--- config.mk ---
export PLATFORM = asap7
export DESIGN_NAME = obi_seq_mgr
export DESIGN_NICKNAME = d
export VERILOG_FILES = /design/src/rtl/obi_pkg.sv /design/src/rtl/obi_seq_mgr.sv
export SDC_FILE = /design/constraint.sdc
export NUM_CORES = 1
export LEC_CHECK = 0
export BUFFER_PORTS_ARGS = -buffer_cell BUFx2_ASAP7_75t_R
export CAP_MARGIN = 10
export CELL_PAD_IN_SITES_DETAIL_PLACEMENT = 1
export CELL_PAD_IN_SITES_GLOBAL_PLACEMENT = 1
export CORE_MARGIN = 1
export CORE_UTILIZATION = 40
export CORNER = TC
export CTS_BUF_LIST = BUFx4_ASAP7_75t_R BUFx8_ASAP7_75t_R
export CTS_CLUSTER_DIAMETER = 8
export CTS_CLUSTER_SIZE = 20
export DETAILED_ROUTE_END_ITERATION = 16
export PLACE_DENSITY = 0.74
export SLEW_MARGIN = 20
export SYNTH_ARGS = -nofsm -noshare
export SYNTH_HDL_FRONTEND = slang
export SYNTH_SLANG_ARGS = --single-unit
--- constraint.sdc ---
# times in ps, capacitances in fF
create_clock -name clk_i -period 1045 [get_ports clk_i]
set_input_delay 104.5 -clock clk_i [delete_from_list [all_inputs] [get_ports clk_i]]
set_output_delay 104.5 -clock clk_i [all_outputs]
set_load 10 [all_outputs]
--- src/rtl/obi_pkg.sv ---
// rtl/obi_pkg.sv - OBI bus configuration and default request/response struct types
package obi_pkg;

    typedef struct packed {
        logic        UseRReady;
        logic        UseAtop;
        logic        Integrity;
        int unsigned AddrWidth;
        int unsigned DataWidth;
        int unsigned IdWidth;
    } obi_cfg_t;

    localparam obi_cfg_t ObiDefaultConfig = '{
        UseRReady: 1'b0,
        UseAtop:   1'b0,
        Integrity: 1'b0,
        AddrWidth: 32,
        DataWidth: 32,
        IdWidth:   1
    };

    typedef struct packed {
        logic [31:0] addr;
        logic        we;
        logic [3:0]  be;
        logic [31:0] wdata;
        logic [0:0]  aid;
        logic        a_optional;
    } obi_a_chan_t;

    typedef struct packed {
        obi_a_chan_t a;
        logic        req;
        logic        rready;
    } obi_req_t;

    typedef struct packed {
        logic [31:0] rdata;
        logic [0:0]  rid;
        logic        err;
        logic        r_optional;
    } obi_r_chan_t;

    typedef struct packed {
        obi_r_chan_t r;
        logic        gnt;
        logic        rvalid;
    } obi_rsp_t;

endpackage

--- src/rtl/obi_seq_mgr.sv ---
// rtl/obi_seq_mgr.sv - OBI manager issuing pattern write / read-check runs
// Optional random request/rready stalls: define OBI_SEQ_MGR_RANDOM_STALL_EN.
module obi_seq_mgr #(
    parameter obi_pkg::obi_cfg_t ObiCfg         = obi_pkg::ObiDefaultConfig,
    parameter type               obi_req_t      = obi_pkg::obi_req_t,
    parameter type               obi_rsp_t      = obi_pkg::obi_rsp_t,
    parameter int unsigned       MaxOutstanding = 4,
    parameter int unsigned       CntWidth       = 16
) (
    input  logic                        clk_i,
    input  logic                        rst_ni,
    input  logic                        start_i,
    input  logic                        we_i,
    input  logic [ObiCfg.AddrWidth-1:0] base_addr_i,
    input  logic [CntWidth-1:0]         num_words_i,
    input  logic [ObiCfg.DataWidth-1:0] seed_i,
    output logic                        busy_o,
    output logic                        done_o,
    output logic [CntWidth-1:0]         err_cnt_o,
    output obi_req_t                    obi_req_o,
    input  obi_rsp_t                    obi_rsp_i
);

    localparam int unsigned AddrWidth = ObiCfg.AddrWidth;
    localparam int unsigned DataWidth = ObiCfg.DataWidth;
    localparam int unsigned OutWidth  = $clog2(MaxOutstanding + 1);
    localparam logic [AddrWidth-1:0] WordBytes = AddrWidth'(DataWidth / 8);
    localparam logic [OutWidth-1:0]  MaxOut    = OutWidth'(MaxOutstanding);

    typedef enum logic [1:0] {IDLE, ISSUE, DRAIN, DONE} state_t;

    state_t               state_q, state_d;
    logic                 we_q;
    logic [DataWidth-1:0] seed_q;
    logic [AddrWidth-1:0] issue_addr_q, rsp_addr_q;
    logic [CntWidth-1:0]  issue_left_q, err_cnt_q;
    logic [OutWidth-1:0]  out_q;
    logic                 req, rready, gnt_acc, rsp_acc, rsp_tracked, active, start_run;
    logic [1:0]           err_inc;
    logic [CntWidth:0]    err_sum;
    logic [DataWidth-1:0] expected;
    logic                 unused_rsp;

    assign start_run = (state_q == IDLE) && start_i;
    assign active    = (state_q == ISSUE) || (state_q == DRAIN);

`ifdef OBI_SEQ_MGR_RANDOM_STALL_EN
    logic [15:0] lfsr_q;
    logic        hold_q;

    // hold_q keeps a raised but ungranted request up regardless of lfsr[0]
    always_ff @(posedge clk_i or negedge rst_ni) begin
        if (!rst_ni) begin
            lfsr_q <= '0;
            hold_q <= 1'b0;
        end else begin
            if (start_run) lfsr_q <= seed_i[15:0] | 16'h0001;
            else           lfsr_q <= {lfsr_q[14:0], lfsr_q[15] ^ lfsr_q[13] ^ lfsr_q[12] ^ lfsr_q[10]};
            hold_q <= req && !obi_rsp_i.gnt;
        end
    end

    assign req    = (state_q == ISSUE) && (hold_q || ((out_q < MaxOut) && lfsr_q[0]));
    assign rready = ObiCfg.UseRReady && active && lfsr_q[1];
`else
    assign req    = (state_q == ISSUE) && (out_q < MaxOut);
    assign rready = ObiCfg.UseRReady && active;
`endif

    assign gnt_acc     = req && obi_rsp_i.gnt;
    assign rsp_acc     = obi_rsp_i.rvalid && (rready || !ObiCfg.UseRReady);
    assign rsp_tracked = rsp_acc && active && (out_q != '0);
    assign expected    = DataWidth'(rsp_addr_q) ^ seed_q;
    assign unused_rsp  = ^{obi_rsp_i.r.rid, obi_rsp_i.r.r_optional};

    // Responses seen outside a run (stray rvalid in IDLE) are not counted
    always_comb begin
        err_inc = 2'd0;
        if (rsp_acc && active) begin
            if (out_q == '0) err_inc = 2'd1;
            else             err_inc = {1'b0, obi_rsp_i.r.err}
                                     + {1'b0, (!we_q && (obi_rsp_i.r.rdata != expected))};
        end
        err_sum = {1'b0, err_cnt_q} + (CntWidth+1)'(err_inc);
    end

    always_comb begin
        state_d = state_q;
        case (state_q)
            IDLE:    if (start_i) state_d = (num_words_i == '0) ? DONE : ISSUE;
            ISSUE:   if (gnt_acc && (issue_left_q == CntWidth'(1))) state_d = DRAIN;
            DRAIN:   if (out_q == '0) state_d = DONE;
            DONE:    state_d = IDLE;
            default: state_d = IDLE;
        endcase
    end

    always_ff @(posedge clk_i or negedge rst_ni) begin
        if (!rst_ni) begin
            state_q      <= IDLE;
            we_q         <= 1'b0;
            seed_q       <= '0;
            issue_addr_q <= '0;
            rsp_addr_q   <= '0;
            issue_left_q <= '0;
            out_q        <= '0;
            err_cnt_q    <= '0;
        end else begin
            state_q <= state_d;
            if (start_run) begin
                we_q         <= we_i;
                seed_q       <= seed_i;
                issue_addr_q <= base_addr_i;
                rsp_addr_q   <= base_addr_i;
                issue_left_q <= num_words_i;
                err_cnt_q    <= '0;
            end else begin
                if (gnt_acc) begin
                    issue_addr_q <= issue_addr_q + WordBytes;
                    issue_left_q <= issue_left_q - CntWidth'(1);
                end
                if (rsp_tracked) rsp_addr_q <= rsp_addr_q + WordBytes;
                if (gnt_acc != rsp_tracked)
                    out_q <= gnt_acc ? out_q + OutWidth'(1) : out_q - OutWidth'(1);
                err_cnt_q <= err_sum[CntWidth] ? '1 : err_sum[CntWidth-1:0];
            end
        end
    end

    // A-channel is zero whenever req is low; while req is high it is purely registered state
    always_comb begin
        obi_req_o        = '0;
        obi_req_o.req    = req;
        obi_req_o.rready = rready;
        if (req) begin
            obi_req_o.a.addr  = issue_addr_q;
            obi_req_o.a.we    = we_q;
            obi_req_o.a.be    = '1;
            obi_req_o.a.wdata = we_q ? (DataWidth'(issue_addr_q) ^ seed_q) : '0;
        end
    end

    assign busy_o    = (state_q != IDLE);
    assign done_o    = (state_q == DONE);
    assign err_cnt_o = err_cnt_q;

endmodule

Word level (Yosys, flattened, before mapping)
Index checks and enable logic that the tools add are counted.
- register bits: 134
- bits of input ports: 121
- $add $sub $neg: 7
- order comparisons: 1
- equality and inequality tests: 9
- muxes and demuxes: 18
- bitwise gates (word level): 3
- reduce and logical (&&, ||, !) cells: 18
- operators by type and width (kind ; count):
    2-to-1 mux 32 bit ; 5
    2-to-1 mux 69 bit ; 1
    adder 32 x 3 -> 32 bit, second input constant ; 2
    2-to-1 mux 16 bit ; 4
    bitwise XOR 32 bit ; 2
    inequality test 32 bit ; 1
    adder 16 x 2 -> 17 bit ; 1
    == test 16 x 1 -> 1 bit, second input constant ; 1
    logical NOT 16 bit ; 1
    subtractor 16 x 1 -> 16 bit, second input constant ; 1
    2-to-1 mux 2 bit ; 6
    case mux 2 bit (4 select lines) ; 1
    logical AND 1 bit ; 7
    nonzero test 2 bit ; 3
    == test 2 bit, second input constant ; 2
    inequality test 2 x 1 -> 1 bit, second input constant ; 2
    adder 3 x 1 -> 3 bit, second input constant ; 1
    logical NOT 3 bit ; 1
    less-than comparator 3 bit, second input constant ; 1
    2-to-1 mux 3 bit ; 1
    AND reduction 3 bit ; 1
    nonzero test 3 bit ; 1
    subtractor 3 x 1 -> 3 bit, second input constant ; 1
    adder 1 x 1 -> 2 bit ; 1
    8 further kinds ; 8

Longest topological paths before layout
Gate-level depths: netlist of the first run.
- depth in word-level cells: 9
- mapped depth: 16

Worst setup path after synthesis of the first run
OpenSTA, ideal clock, no wires.
- kind: input -> register
- start: input port obi_rsp_i[9] in the netlist's numbering
- end: register err_cnt_q[13] (netlist: err_cnt_o[13])
- library setup time: 19.7 ps
- data arrival time: 549.4 ps
- data required time: 1025.3 ps
- path slack: 475.9 ps
- stages on the path: 15
- buffers on the path: 1
- cells stage by stage: XNOR2x2 XNOR2x2 OR4x1 OR2x2 OR4x1 AO21x1 AO31x2 OR2x2 FAx1 NAND2x1 OR3x1 NOR2x1 BUFx2 OR3x1 OA211x2
- cells in the longest elaborated chain, start to end: 8
- ends and longest elaborated chain (item ; line ; RTL):
    start: declaration ; obi_seq_mgr.sv:21 ; input obi_rsp_t obi_rsp_i
    inequality test 32 bit ; obi_seq_mgr.sv:82 ; + {1'b0, (!we_q && (obi_rsp_i.r.rdata != expected))};
    logical AND 1 bit ; obi_seq_mgr.sv:82 ;
    adder 1 x 1 -> 2 bit ; obi_seq_mgr.sv:82 ;
    2-to-1 mux 2 bit ; obi_seq_mgr.sv:80 ; if (out_q == '0) err_inc = 2'd1;
    2-to-1 mux 2 bit ; obi_seq_mgr.sv:79 ; if (rsp_acc && active) begin
    adder 16 x 2 -> 17 bit ; obi_seq_mgr.sv:84 ; err_sum = {1'b0, err_cnt_q} + (CntWidth+1)'(err_inc);
    2-to-1 mux 16 bit ; obi_seq_mgr.sv:125 ; err_cnt_q <= err_sum[CntWidth] ? '1 : err_sum[CntWidth-1:0];
    2-to-1 mux 16 bit ; obi_seq_mgr.sv:110 ; if (start_run) begin
    end signal: assignment ; obi_seq_mgr.sv:125 ;
    end: declaration ; obi_seq_mgr.sv:36 ; logic [CntWidth-1:0] issue_left_q, err_cnt_q;
Every way passes these cells.
A chain may end at the register's enable or synchronous reset.

Final worst setup path of the first run
- start: register rsp_addr_q[26]
- end: register err_cnt_q[11] (netlist: err_cnt_o[11])
- cells in the longest elaborated chain, start to end: 9
- ends and longest elaborated chain (item ; line ; RTL):
    start: declaration ; obi_seq_mgr.sv:35 ; logic [AddrWidth-1:0] issue_addr_q, rsp_addr_q;
    start signal: assignment ; obi_seq_mgr.sv:114 ; rsp_addr_q <= base_addr_i;
    start signal: assignment ; obi_seq_mgr.sv:122 ; if (rsp_tracked) rsp_addr_q <= rsp_addr_q + WordBytes;
    bitwise XOR 32 bit ; obi_seq_mgr.sv:73 ; assign expected = DataWidth'(rsp_addr_q) ^ seed_q;
    inequality test 32 bit ; obi_seq_mgr.sv:82 ;
    logical AND 1 bit ; obi_seq_mgr.sv:82 ;
    adder 1 x 1 -> 2 bit ; obi_seq_mgr.sv:82 ;
    2-to-1 mux 2 bit ; obi_seq_mgr.sv:80 ;
    2-to-1 mux 2 bit ; obi_seq_mgr.sv:79 ;
    adder 16 x 2 -> 17 bit ; obi_seq_mgr.sv:84 ;
    2-to-1 mux 16 bit ; obi_seq_mgr.sv:125 ;
    2-to-1 mux 16 bit ; obi_seq_mgr.sv:110 ;
Every way passes these cells.

==> key figures, run 1 <==
Drt
  • Residual DRC: 0
  • Final wirelength: 3230 um
  • Iteration-0 DRC Markers: about 270
  • Total number of vias: 9,410
  • Vias per std cell: 7.10
  • Routed WL per cell: ~2.4 um
  • Pre-antenna DRT Iters: 4
  • M2 WL: 1240 um
  • DR WL M4: 312 um
  • M3 WL: 1540 um
  • Detail Route Antenna Nets: 0

Timing
  • RSZ-0062 raised after global routing: no
  • Fmax: 1630 MHz
  • Slew @ Worst Pin: 230 ps
  • Final Hold Vio Count: 0
  • Fin. max-slew vios: 0
  • Worst Skew: 6.21 ps
  • Tcrit/Tclk final: 58.6%
  • Hold_ws: 31.5 ps
  • Final min period: between 600 and 700 ps
  • # setup viols final: 0
  • Setup TNS: 0 ps
  • Final worst slack: 433 ps
  • Worst slew margin: 28.3%

Cells and area
  • Number of diodes: 0
  • Area growth, synth to finish: 20.5%
  • Utilization after layout: 48.9%
  • Area of the multi-input gates: 70.2 um2
  • Most common cell after layout, fill and taps aside: BUFx2
  • Filler Cells Inserted: between 2,000 and 2,500
  • Final #Nets: 1,306
  • Commonest non-fill, non-tap cells in the layout: 205 x BUFx2, 132 x DFFASRHQNx1, 132 x TIEHIx1
  • Sequential cell area: 50.0 um2
  • Ratio of cells with drive above 1 in the final layout: 40.9%

Critical path
  • Max FO, Critical Path: 13
  • CP max stage cell: DFFASRHQNx1
  • Crit-path cells: XNOR2x2, XNOR2x2, OR4x1, OR2x2, OR4x1, AO21x1, AO31x2, OR2x2, FAx1, NAND2x1, OR3x1, NOR2x1, OR3x1, INVx1, AOI21x1, AND2x2
  • Slowest stage delay, CP: 84 ps
  • RR Startpoint: rsp_addr_q[26]$_DFFE_PN0P_
  • Startpoint types: register
  • Buf+Inv Stages, Crit Path: 1
  • Worst Setup End Kind: register
  • Critical path required time: ~1100 ps
  • Crit path launch: rsp_addr_q[26]$_DFFE_PN0P_
  • Arrival time worst endpoint: 674 ps
  • Largest delay share family, worst path: simple AND/OR/NAND/NOR gates
  • Setup CP Type: register to register

Floorplan
  • Die Span Y: ~20 um
  • Die ar.: 392 um2
  • Core area: just over 300 um2
  • FP Rows: 65
  • Die Width: 19.8 um
  • Starting Density: 40.6%
  • Ports: 212

Job
  • Max-cap violations: 0

Status
  • Status: finished clean

Synth
  • Synth area leaders: DFFASRHQNx1 40%, XNOR2x2 10%, XOR2x2 8.5%, AO21x1 7.5%, NOR2x1 5.5%
  • Synth cell types: 33
  • Post-synthesis sequential area ratio: approximately two fifths
  • Mapped Cells: 876
  • Yosys warns: 1
  • Synth Cell Area: 127 um2
  • Post-synth top area share: 39.5%
  • Syn_area_per_cell: 0.145 um2
  • Number of synthesized register bits: 132
  • Post-synth top area cell: DFFASRHQNx1

CTS
  • CTS Root Buffer Type: BUFx4
  • H-tree levels: 4
  • Register clock-pin slew on the reported worst setup and hold paths: 18 ps
  • CTS Buf Count: 17
  • CTS tree: built
  • CTS resizes: 0
  • Clock sinks: 132
  • Clk Latency, worst-skew pair: roughly 80 ps
  • Clock Path Buffers: 2
  • Cts hold-fix bufs: 0
  • Setup bufs post-CTS: 0

Min path
  • Hold Path Class: input pin to asynchronous set/reset pin

Global route
  • GRT overflow: 0
  • First-pass GRT wire length: 4910 um
  • Largest net degree at the start of global routing: 118
  • Vias in the first global route: between 9,000 and 10,000
  • Tot GR Track Use: 10.1%

Power
  • Power density cells: 6520 nW/um2
  • Net Sw Power: approximately 420 uW
  • Internal power: 576 uW
  • Combinational power share: 52.7%
  • VDD IR-drop max: 1230 uV
  • Seq pwr share: 34.4%
  • Clk pwr share: 12.9%
  • Pleak: 109 nW
  • Tot Pwr: 995 uW
  • Net Sw Frac: 42.1%

Placed design
  • Worst slack, placed: 391 ps
  • Post-DP HPWL: 2400 um
  • IO Port Bufs: 206
  • Routability Congestion: 0.537
[registers in the layout, summed over array words and instances, names as in the netlist]
name	count
issue_left_q	16
rsp_addr_q	31
state_q	2
out_q	3
err_cnt_o	16
seed_q	32
issue_addr_q	31
we_q	1
[metal layers]
layer	track usage [%]	vias up
M5	3.14	2
M3	20.1	536
M7	0	-
M4	3.22	135
M1	-	3441
M6	0	0
M2	23.1	5296
[through the flow]
step,cells,cell area (um2)
3_5_place_dp,1292,148
5_1_grt,1326,153
6_report,1326,153
2_1_floorplan,1009,132
4_1_cts,1324,152
3_3_place_gp,1292,148
[final timing paths]
check / cells past startpoint / endpoint / slack (ps)
min in group clk_i: 2 / rsp_addr_q[0]$_DFFE_PN0P_ / 41
worst min-delay path: 1 / issue_left_q[10]$_DFFE_PN0P_ / 31
worst max register to register: 16 / err_cnt_o[11]$_DFF_PN0_ / 433
worst min register to register: 1 / rsp_addr_q[14]$_DFFE_PN0P_ / 70
worst max-delay path: 16 / err_cnt_o[11]$_DFF_PN0_ / 433
max in group asynchronous: 2 / issue_left_q[2]$_DFFE_PN0P_ / 853
[logic make-up (layout without fill, tap and decap cells)]
family	Yosys count	in the layout	synth area share, %
XOR/XNOR	148	148	18.7
adder cells (fa/ha/maj)	2	2	0.322
buffers and inverters	105	292	5.01
flip-flops	132	132	39.5
other	2	135	0.0691
AO/OA/AOI/OAI	179	179	14.2
AND/OR/NAND/NOR	308	308	22.1
[Yosys cell counts]
master / count
AND2x2: 43
AND3x1: 52
AND4x1: 6
AND5x1: 1
AO21x1: 109
AO221x1: 7
AO222x2: 2
AO31x2: 1
AO32x1: 2
AOI211x1: 1
AOI21x1: 8
BUFx2: 58
BUFx3: 1
DFFASRHQNx1: 132
FAx1: 2
INVx1: 45
INVx2: 1
NAND2x1: 10
NOR2x1: 80
NOR3x1: 2
OA211x2: 8
OA21x2: 17
OA222x2: 1
OA22x2: 1
OAI21x1: 22
OR2x2: 21
OR3x1: 49
OR4x1: 33
OR5x1: 11
TIEHIx1: 1
TIELOx1: 1
XNOR2x2: 81
XOR2x2: 67
[power by group through the flow]
stage	Combinational (mW)	Clock [mW]	Sequential (mW)
floorplan	0.470	0	0.320
global placement	0.520	0	0.344
detailed placement	0.525	0	0.346
CTS	0.526	0.130	0.343
global route	0.544	0.136	0.350
finish	0.524	0.129	0.342
[cell type report]
type	instances	area share (%)
multi-input combinational	637	46.0
sequential	132	32.8
timing repair buffer	214	10.7
tie	135	3.87
tap	130	2.48
clock buffer	19	2.13
inverter	46	1.33
clock inverter	13	0.659
(Power assumes the default switching activity.)
==> run 2: changes to the inputs <==
--- a/config.mk
+++ b/config.mk
@@ -5,6 +5,7 @@
 export SDC_FILE = /design/constraint.sdc
 export NUM_CORES = 1
 export LEC_CHECK = 0
+export ABC_AREA = 1
 export BUFFER_PORTS_ARGS = -buffer_cell BUFx2_ASAP7_75t_R
 export CAP_MARGIN = 10
 export CELL_PAD_IN_SITES_DETAIL_PLACEMENT = 1
==> constraint.sdc (replaced) <==
# times in ps, capacitances in fF
create_clock -name clk_i -period 610 [get_ports clk_i]
set_input_delay 61 -clock clk_i [delete_from_list [all_inputs] [get_ports clk_i]]
set_output_delay 61 -clock clk_i [all_outputs]
set_load 10 [all_outputs]
==> run 2 against run 1 <==
Sequential power is 65% higher. Largest cell class unchanged. Synthesized cell count up 31%. Clock power is 67% higher. Hold slack got worse by 29 ps. Die area is 17% higher. Fmax grew 11%. Non-clock buffer count grew 41. Area after synthesis up 19%. Register-to-register slack got worse by 380 ps.
==> key figures, run 2 <==
Floorplan
  • Die Width: 21.4 um (+8.1%)
  • FP Rows: 71 (+9.2%)
  • Die Span Y: 21.4 um (+8.1%)
  • Die ar.: 458 um2 (+17%)
  • Ports: 212 (unchanged)
  • Starting Density: 40.6% (about the same)
  • Core area: 371 um2 (+19%)

Drt
  • Residual DRC: 0 (unchanged)
  • DR WL M4: 248 um (-21%)
  • Pre-antenna DRT Iters: 4 (unchanged)
  • Detail Route Antenna Nets: 0 (unchanged)
  • Vias per std cell: 6.82 (-3.9%)
  • Final wirelength: 3900 um (+21%)
  • Routed WL per cell: 2.37 um (-2.6%)
  • Total number of vias: 11,200 (+19%)
  • M3 WL: 1990 um (+29%)
  • M2 WL: 1490 um (+21%)
  • Iteration-0 DRC Markers: 261 (-1.5%)

Power
  • Pleak: 132 nW (+21%)
  • Tot Pwr: 2.15 mW (+120%)
  • VDD IR-drop max: 3190 uV (+160%)
  • Power density cells: 12,000 nW/um2 (+84%)

Synth
  • Synth area leaders: DFFASRHQNx1 33%, XOR2x2 11%, NOR2x1 6.6%, AO21x1 5.0%, AND2x2 4.9%
  • Mapped Cells: 1,144 (+31%)
  • Post-synth top area cell: DFFASRHQNx1
  • Yosys warns: 1 (unchanged)
  • Post-synth top area share: 33.2% (-6.3 points)
  • Synth cell types: 43 (+30%)
  • Synth Flop Type: DFFASRHQNx1
  • Syn_area_per_cell: 0.132 um2 (-9.0%)
  • Most frequent cell after synthesis: INVx1
  • Ys async rst share: 100% (unchanged)
  • Post-synthesis sequential area ratio: 33.2% (-6.3 points)
  • Number of synthesized register bits: 132 (unchanged)
  • Synth cell count leaders: 138 x INVx1, 132 x DFFASRHQNx1, 114 x NOR2x1, 107 x XOR2x2, 86 x AO21x1
  • Synth Cell Area: 151 um2 (+19%)

Critical path
  • Largest delay share family, worst path: simple AND/OR/NAND/NOR gates
  • RR Startpoint: rsp_addr_q[17]$_DFFE_PN0P_
  • Setup CP Type: register to register
  • FF-to-FF path depth: 16 (unchanged)
  • Buf+Inv Stages, Crit Path: 1 (unchanged)
  • Max FO, Critical Path: 5 (-8)
  • Critical R2R Capture: err_cnt_o[11]$_DFF_PN0_
  • CP max stage cell: DFFASRHQNx1
  • Critical path required time: 668 ps (-439 ps)
  • Worst Setup End Kind: register
  • R2R setup slack: 57 ps (-376 ps)
  • CP dominant cell by count: NAND2x1
  • Startpoint types: register
  • Slowest stage delay, CP: 76 ps (-7 ps)
  • Crit path launch: rsp_addr_q[17]$_DFFE_PN0P_
  • Crit-path cells: XOR2x2, XNOR2x2, NAND2x1, NOR2x1, NAND2x1, NOR2x1, NAND2x1, AOI21x1, OAI21x1, NAND3x1, FAx1, INVx1, OR3x1, OR5x1, OR5x1, AOI21x1
  • Arrival time worst endpoint: 611 ps (-63 ps)

CTS
  • CTS Buf Count: 17 (unchanged)
  • H-tree levels: 4 (unchanged)
  • Clock Path Buffers: 2 (unchanged)
  • CTS Root Buffer Type: BUFx4
  • Register clock-pin slew on the reported worst setup and hold paths: 16 ps (-2 ps)
  • Clk Latency, worst-skew pair: 82 ps (about the same)
  • CTS tree: built
  • Clock sinks: 132 (unchanged)
  • Setup bufs post-CTS: 0 (unchanged)

Timing
  • Tcrit/Tclk final: 90.7% (+32 points)
  • # setup viols final: 0 (unchanged)
  • Setup TNS: 0 ps (unchanged)
  • RSZ-0062 raised after global routing: no
  • Worst slew margin: 22.6% (-5.7 points)
  • Fmax: 1810 MHz (+11%)
  • Final Hold Vio Count: 0 (unchanged)
  • Hold_ws: 2.40 ps (-29.1 ps)
  • Slew @ Worst Pin: 248 ps (+18.2 ps)
  • Final min period: 553 ps (-58.9 ps)
  • Final worst slack: 56.8 ps (-376 ps)
  • Worst Skew: 5.74 ps (-0.471 ps)
  • Fin. max-slew vios: 0 (unchanged)

Cells and area
  • Area growth, synth to finish: 19.2%
  • Final #Nets: 1,614 (+24%)
  • Design area: 179 um2 (+18%)
  • Area of the multi-input gates: 89.8 um2 (+28%)
  • Commonest non-fill, non-tap cells in the layout: 242 x BUFx2, 137 x INVx1, 132 x DFFASRHQNx1, 132 x TIEHIx1, 114 x NOR2x1
  • Largest registers: seed_q x32, issue_addr_q x31, rsp_addr_q x31
  • Most common cell after layout, fill and taps aside: BUFx2
  • Ratio of cells with drive above 1 in the final layout: 40.5% (-0.37 points)
  • Number of diodes: 0 (unchanged)
  • Post-route insts no fill: 1,645 (+24%)
  • Sequential cell area: 50.0 um2 (unchanged)
  • Largest Register: seed_q
  • Max reg flops: 32 (unchanged)
  • Filler Cells Inserted: 2,560 (+18%)
  • Utilization after layout: 48.4% (-0.53 points)

Global route
  • First-pass GRT wire length: 5980 um (+22%)
  • Tot GR Track Use: 10.5% (+0.34 points)
  • GRT overflow: 0 (unchanged)
  • Vias in the first global route: 11,300 (+25%)
  • Largest net degree at the start of global routing: 115 (-2.5%)

Placed design
  • Placed cell area: 172 um2 (+17%)
  • Worst slack, placed: 56.6 ps (-334 ps)
  • Post-DP HPWL: 2940 um (+23%)
  • Routability Congestion: 0.563 (+5.0%)
  • IO Port Bufs: 206 (unchanged)
  • # placed instances: 1,576 (+22%)

Job
  • Max-cap violations: 0 (unchanged)

Status
  • Status: finished clean

Min path
  • Hold Path Class: input pin to asynchronous set/reset pin
==> run 2: area by class of cell <==
type,count,area share (%)
clock inverter,11,0.406
inverter,141,3.47
clock buffer,20,1.87
multi-input combinational,809,50.0
tie,135,3.29
tap,142,2.31
sequential,132,27.9
timing repair buffer,255,10.7
==> run 2: cell families after synthesis <==
kind of cell             after synthesis  share of synthesized area (%)
flip-flops                           132                           33.2
AND/OR/NAND/NOR                      401                           25.0
XOR/XNOR                             141                           15.1
buffers and inverters                201                           7.10
AO/OA/AOI/OAI                        265                           19.2
other                                  2                         0.0581
adder cells (fa/ha/maj)                2                          0.271
==> run 2: metal layers <==
| metal | global-route usage [%] | up-vias | part of all wire, % |
|---|---|---|---|
| M4 | 2.37 | 148 | 6.4 |
| M7 | 0 | - | 0 |
| M1 | - | 4267 | - |
| M6 | 0 | 0 | 0 |
| M2 | 22.6 | 6292 | 38 |
| M5 | 3.59 | 0 | 4.5 |
| M3 | 22.2 | 514 | 51 |
==> run 2: how the worst max path moves through the flow <==
stage                              endpoint  cells past startpoint  slack [ps]
finish              err_cnt_o[11]$_DFF_PN0_                     16          57
detailed placement   err_cnt_o[5]$_DFF_PN0_                     16          57
global route         err_cnt_o[5]$_DFF_PN0_                     16          38
CTS                  err_cnt_o[5]$_DFF_PN0_                     16          54
global placement     err_cnt_o[3]$_DFF_PN0_                     16          62
floorplan           err_cnt_o[11]$_DFF_PN0_                     17          91
==> run 2: timing repair <==
item,4_1_cts,5_1_grt
endpoints found under the setup margin,0,0
gates resized for setup,0,0
hold buffers,37,0
hold endpoints to repair,37,0
==> run 2: where the power goes <==
group | internal (mW) | total (mW) | switching, mW
clock network | 0.110 | 0.215 | 0.104
registers | 0.407 | 0.563 | 0.156
logic | 0.657 | 1.37 | 0.715
==> run 3: changes to the inputs <==
--- a/config.mk
+++ b/config.mk
@@ -17,6 +17,7 @@
 export CTS_CLUSTER_DIAMETER = 8
 export CTS_CLUSTER_SIZE = 20
 export DETAILED_ROUTE_END_ITERATION = 16
+export MAX_ROUTING_LAYER = M5
 export PLACE_DENSITY = 0.74
 export SLEW_MARGIN = 20
 export SYNTH_ARGS = -nofsm -noshare
==> run 3 against run 2 <==
Combinational power hardly changed. Non-clock buffer count increased by 5. Flip-flop and latch count unchanged. Hold slack improved by 0.20 ps. Critical endpoint is now err_cnt_o[7]$_DFF_PN0_. Largest power group unchanged.
==> key figures, run 3 (synthesis results as in run 2) <==
Power
  • Power density cells: 12,000 nW/um2 (+0.14%)
  • Pleak: 134 nW (+1.2%)
  • VDD IR-drop max: 3230 uV (+1.0%)

Floorplan
  • FP Rows: 71 (unchanged)
  • Die ar.: 458 um2 (unchanged)
  • Die Width: 21.4 um (unchanged)
  • Ports: 212 (unchanged)
  • Starting Density: 40.6% (unchanged)
  • Core area: 371 um2 (unchanged)
  • Die Span Y: 21.4 um (unchanged)

Timing
  • Worst slew margin: 25.2% (+2.6 points)
  • RSZ-0062 raised after global routing: no
  • Fin. max-slew vios: 0 (unchanged)
  • Final worst slack: 57.2 ps (+0.436 ps)
  • Worst Skew: 6.10 ps (+0.355 ps)
  • Tcrit/Tclk final: 90.6% (about the same)
  • Setup TNS: 0 ps (unchanged)
  • # setup viols final: 0 (unchanged)
  • Fmax: 1810 MHz (about the same)
  • Final Hold Vio Count: 0 (unchanged)
  • Slew @ Worst Pin: 239 ps (-8.40 ps)
  • Final min period: 553 ps (-0.436 ps)

Critical path
  • Critical Path Stages: 16 (unchanged)
  • R2R setup slack: 57 ps (about the same)
  • CP dominant cell by count: NAND2x1
  • Slowest stage delay, CP: 81 ps (+4 ps)
  • Buf+Inv Stages, Crit Path: 1 (unchanged)
  • Largest delay share family, worst path: simple AND/OR/NAND/NOR gates
  • CP max stage cell: DFFASRHQNx1
  • Arrival time worst endpoint: 611 ps (about the same)
  • Critical path required time: 669 ps (about the same)
  • Startpoint types: register
  • Max FO, Critical Path: 5 (unchanged)
  • FF-to-FF path depth: 16 (unchanged)
  • Setup CP Type: register to register
  • Crit-path cells: XOR2x2, XNOR2x2, NAND2x1, NOR2x1, NAND2x1, NOR2x1, NAND2x1, AOI21x1, OAI21x1, NAND3x1, FAx1, INVx1, OR3x1, OR5x1, OR5x1, AOI21x1
  • Worst Setup End Kind: register

Placed design
  • Routability Congestion: 0.599 (+6.3%)
  • Post-DP HPWL: 2960 um (+0.64%)
  • IO Port Bufs: 206 (unchanged)
  • Worst slack, placed: 58.0 ps (+1.32 ps)
  • # placed instances: 1,576 (unchanged)

Cells and area
  • Commonest non-fill, non-tap cells in the layout: 246 x BUFx2, 137 x INVx1, 132 x DFFASRHQNx1, 132 x TIEHIx1, 114 x NOR2x1
  • Sequential cell area: 50.0 um2 (unchanged)
  • Largest Register: seed_q
  • Max reg flops: 32 (unchanged)
  • Post-route insts no fill: 1,651 (+0.36%)
  • Largest registers: seed_q x32, issue_addr_q x31, rsp_addr_q x31
  • Ratio of cells with drive above 1 in the final layout: 40.8% (+0.24 points)
  • Final #Nets: 1,619 (+0.31%)
  • Filler Cells Inserted: 2,599 (+1.5%)
  • Number of diodes: 0 (unchanged)
  • Area growth, synth to finish: 19.8%
  • Most common cell after layout, fill and taps aside: BUFx2
  • Area of the multi-input gates: 89.8 um2 (unchanged)

Global route
  • Tot GR Track Use: 13.7% (+3.2 points)
  • Routing usage on M3: 22.1% (-0.078 points)
  • M4 Track Usage GR: 2.33% (-0.043 points)
  • Vias in the first global route: 11,100 (-1.7%)
  • GRT overflow: 0 (unchanged)
  • Largest net degree at the start of global routing: 115 (unchanged)
  • GR Util M2: 23.1% (+0.50 points)
  • First-pass GRT wire length: 5980 um (-0.13%)
  • Grt peak-use layer: M2

Drt
  • Pre-antenna DRT Iters: 4 (unchanged)
  • Routed WL per cell: 2.38 um (+0.27%)
  • Total number of vias: 11,200 (+0.25%)
  • Vias per std cell: 6.81 (-0.11%)
  • Iteration-0 DRC Markers: 269 (+3.1%)
  • Detail Route Antenna Nets: 0 (unchanged)
  • Residual DRC: 0 (unchanged)
  • Final wirelength: 3930 um (+0.64%)

CTS
  • CTS tree: built
  • Setup bufs post-CTS: 0 (unchanged)
  • CTS Root Buffer Type: BUFx4
  • Register clock-pin slew on the reported worst setup and hold paths: 17 ps (about the same)
  • CTS Buf Count: 17 (unchanged)
  • H-tree levels: 4 (unchanged)
  • Clk Latency, worst-skew pair: 83 ps (about the same)
  • Clock Path Buffers: 2 (unchanged)
  • Clock sinks: 132 (unchanged)

Min path
  • Hold Path Class: input pin to asynchronous set/reset pin

Job
  • Max-cap violations: 0 (unchanged)

Status
  • Status: finished clean
==> run 3: per-stage QoR <==
step,utilization (%),cell area [um2],power [mW],hold slack (ps)
detailed placement,46.5,172,1.94,62.7
global placement,46.5,172,1.92,62.4
global route,48.7,180,2.25,0.287
floorplan,-,156,1.76,39.8
CTS,48.4,179,2.17,0.850
finish,48.7,180,2.16,2.60
==> run 3: area by class of cell <==
cell class                 instances  area share (%)
multi-input combinational        809            49.8
sequential                       132            27.7
timing repair buffer             260            11.1
inverter                         141            3.45
tie                              135            3.27
tap                              142            2.30
clock buffer                      20            1.82
clock inverter                    12           0.550
==> run 3: final timing paths <==
path | from | end
max reg2reg | rsp_addr_q[25]$_DFFE_PN0P_ | err_cnt_o[7]$_DFF_PN0_
min reg2reg | issue_left_q[1]$_DFFE_PN0P_ | issue_left_q[1]$_DFFE_PN0P_
min | rst_ni | rsp_addr_q[30]$_DFFE_PN0P_
max in group asynchronous | rst_ni | issue_left_q[13]$_DFFE_PN0P_
max | rsp_addr_q[25]$_DFFE_PN0P_ | err_cnt_o[7]$_DFF_PN0_
min in group clk_i | base_addr_i[23] | issue_addr_q[23]$_DFFE_PN0P_
==> run 3: power by group <==
| group | total [mW] | switching, mW | leakage [nW] | internal, mW |
|---|---|---|---|---|
| Combinational | 1.38 | 0.715 | 105 | 0.662 |
| Sequential | 0.564 | 0.156 | 22.8 | 0.407 |
| Clock | 0.223 | 0.111 | 5.54 | 0.111 |
==> run 3: timing repair <==
action                                  4_1_cts  5_1_grt
endpoints found under the setup margin        0        0
gates resized for setup                       0        0
hold endpoints to repair                     38        3
hold buffers                                 38        3
==> run 3: layer usage <==
metal	wire length (um)	part of all wire (%)	up-vias
M7	0	0	-
M6	0	0	0
M5	168	4.3	0
M4	241	6.1	147
M3	2020	51	508
M2	1500	38	6316
M1	-	-	4278
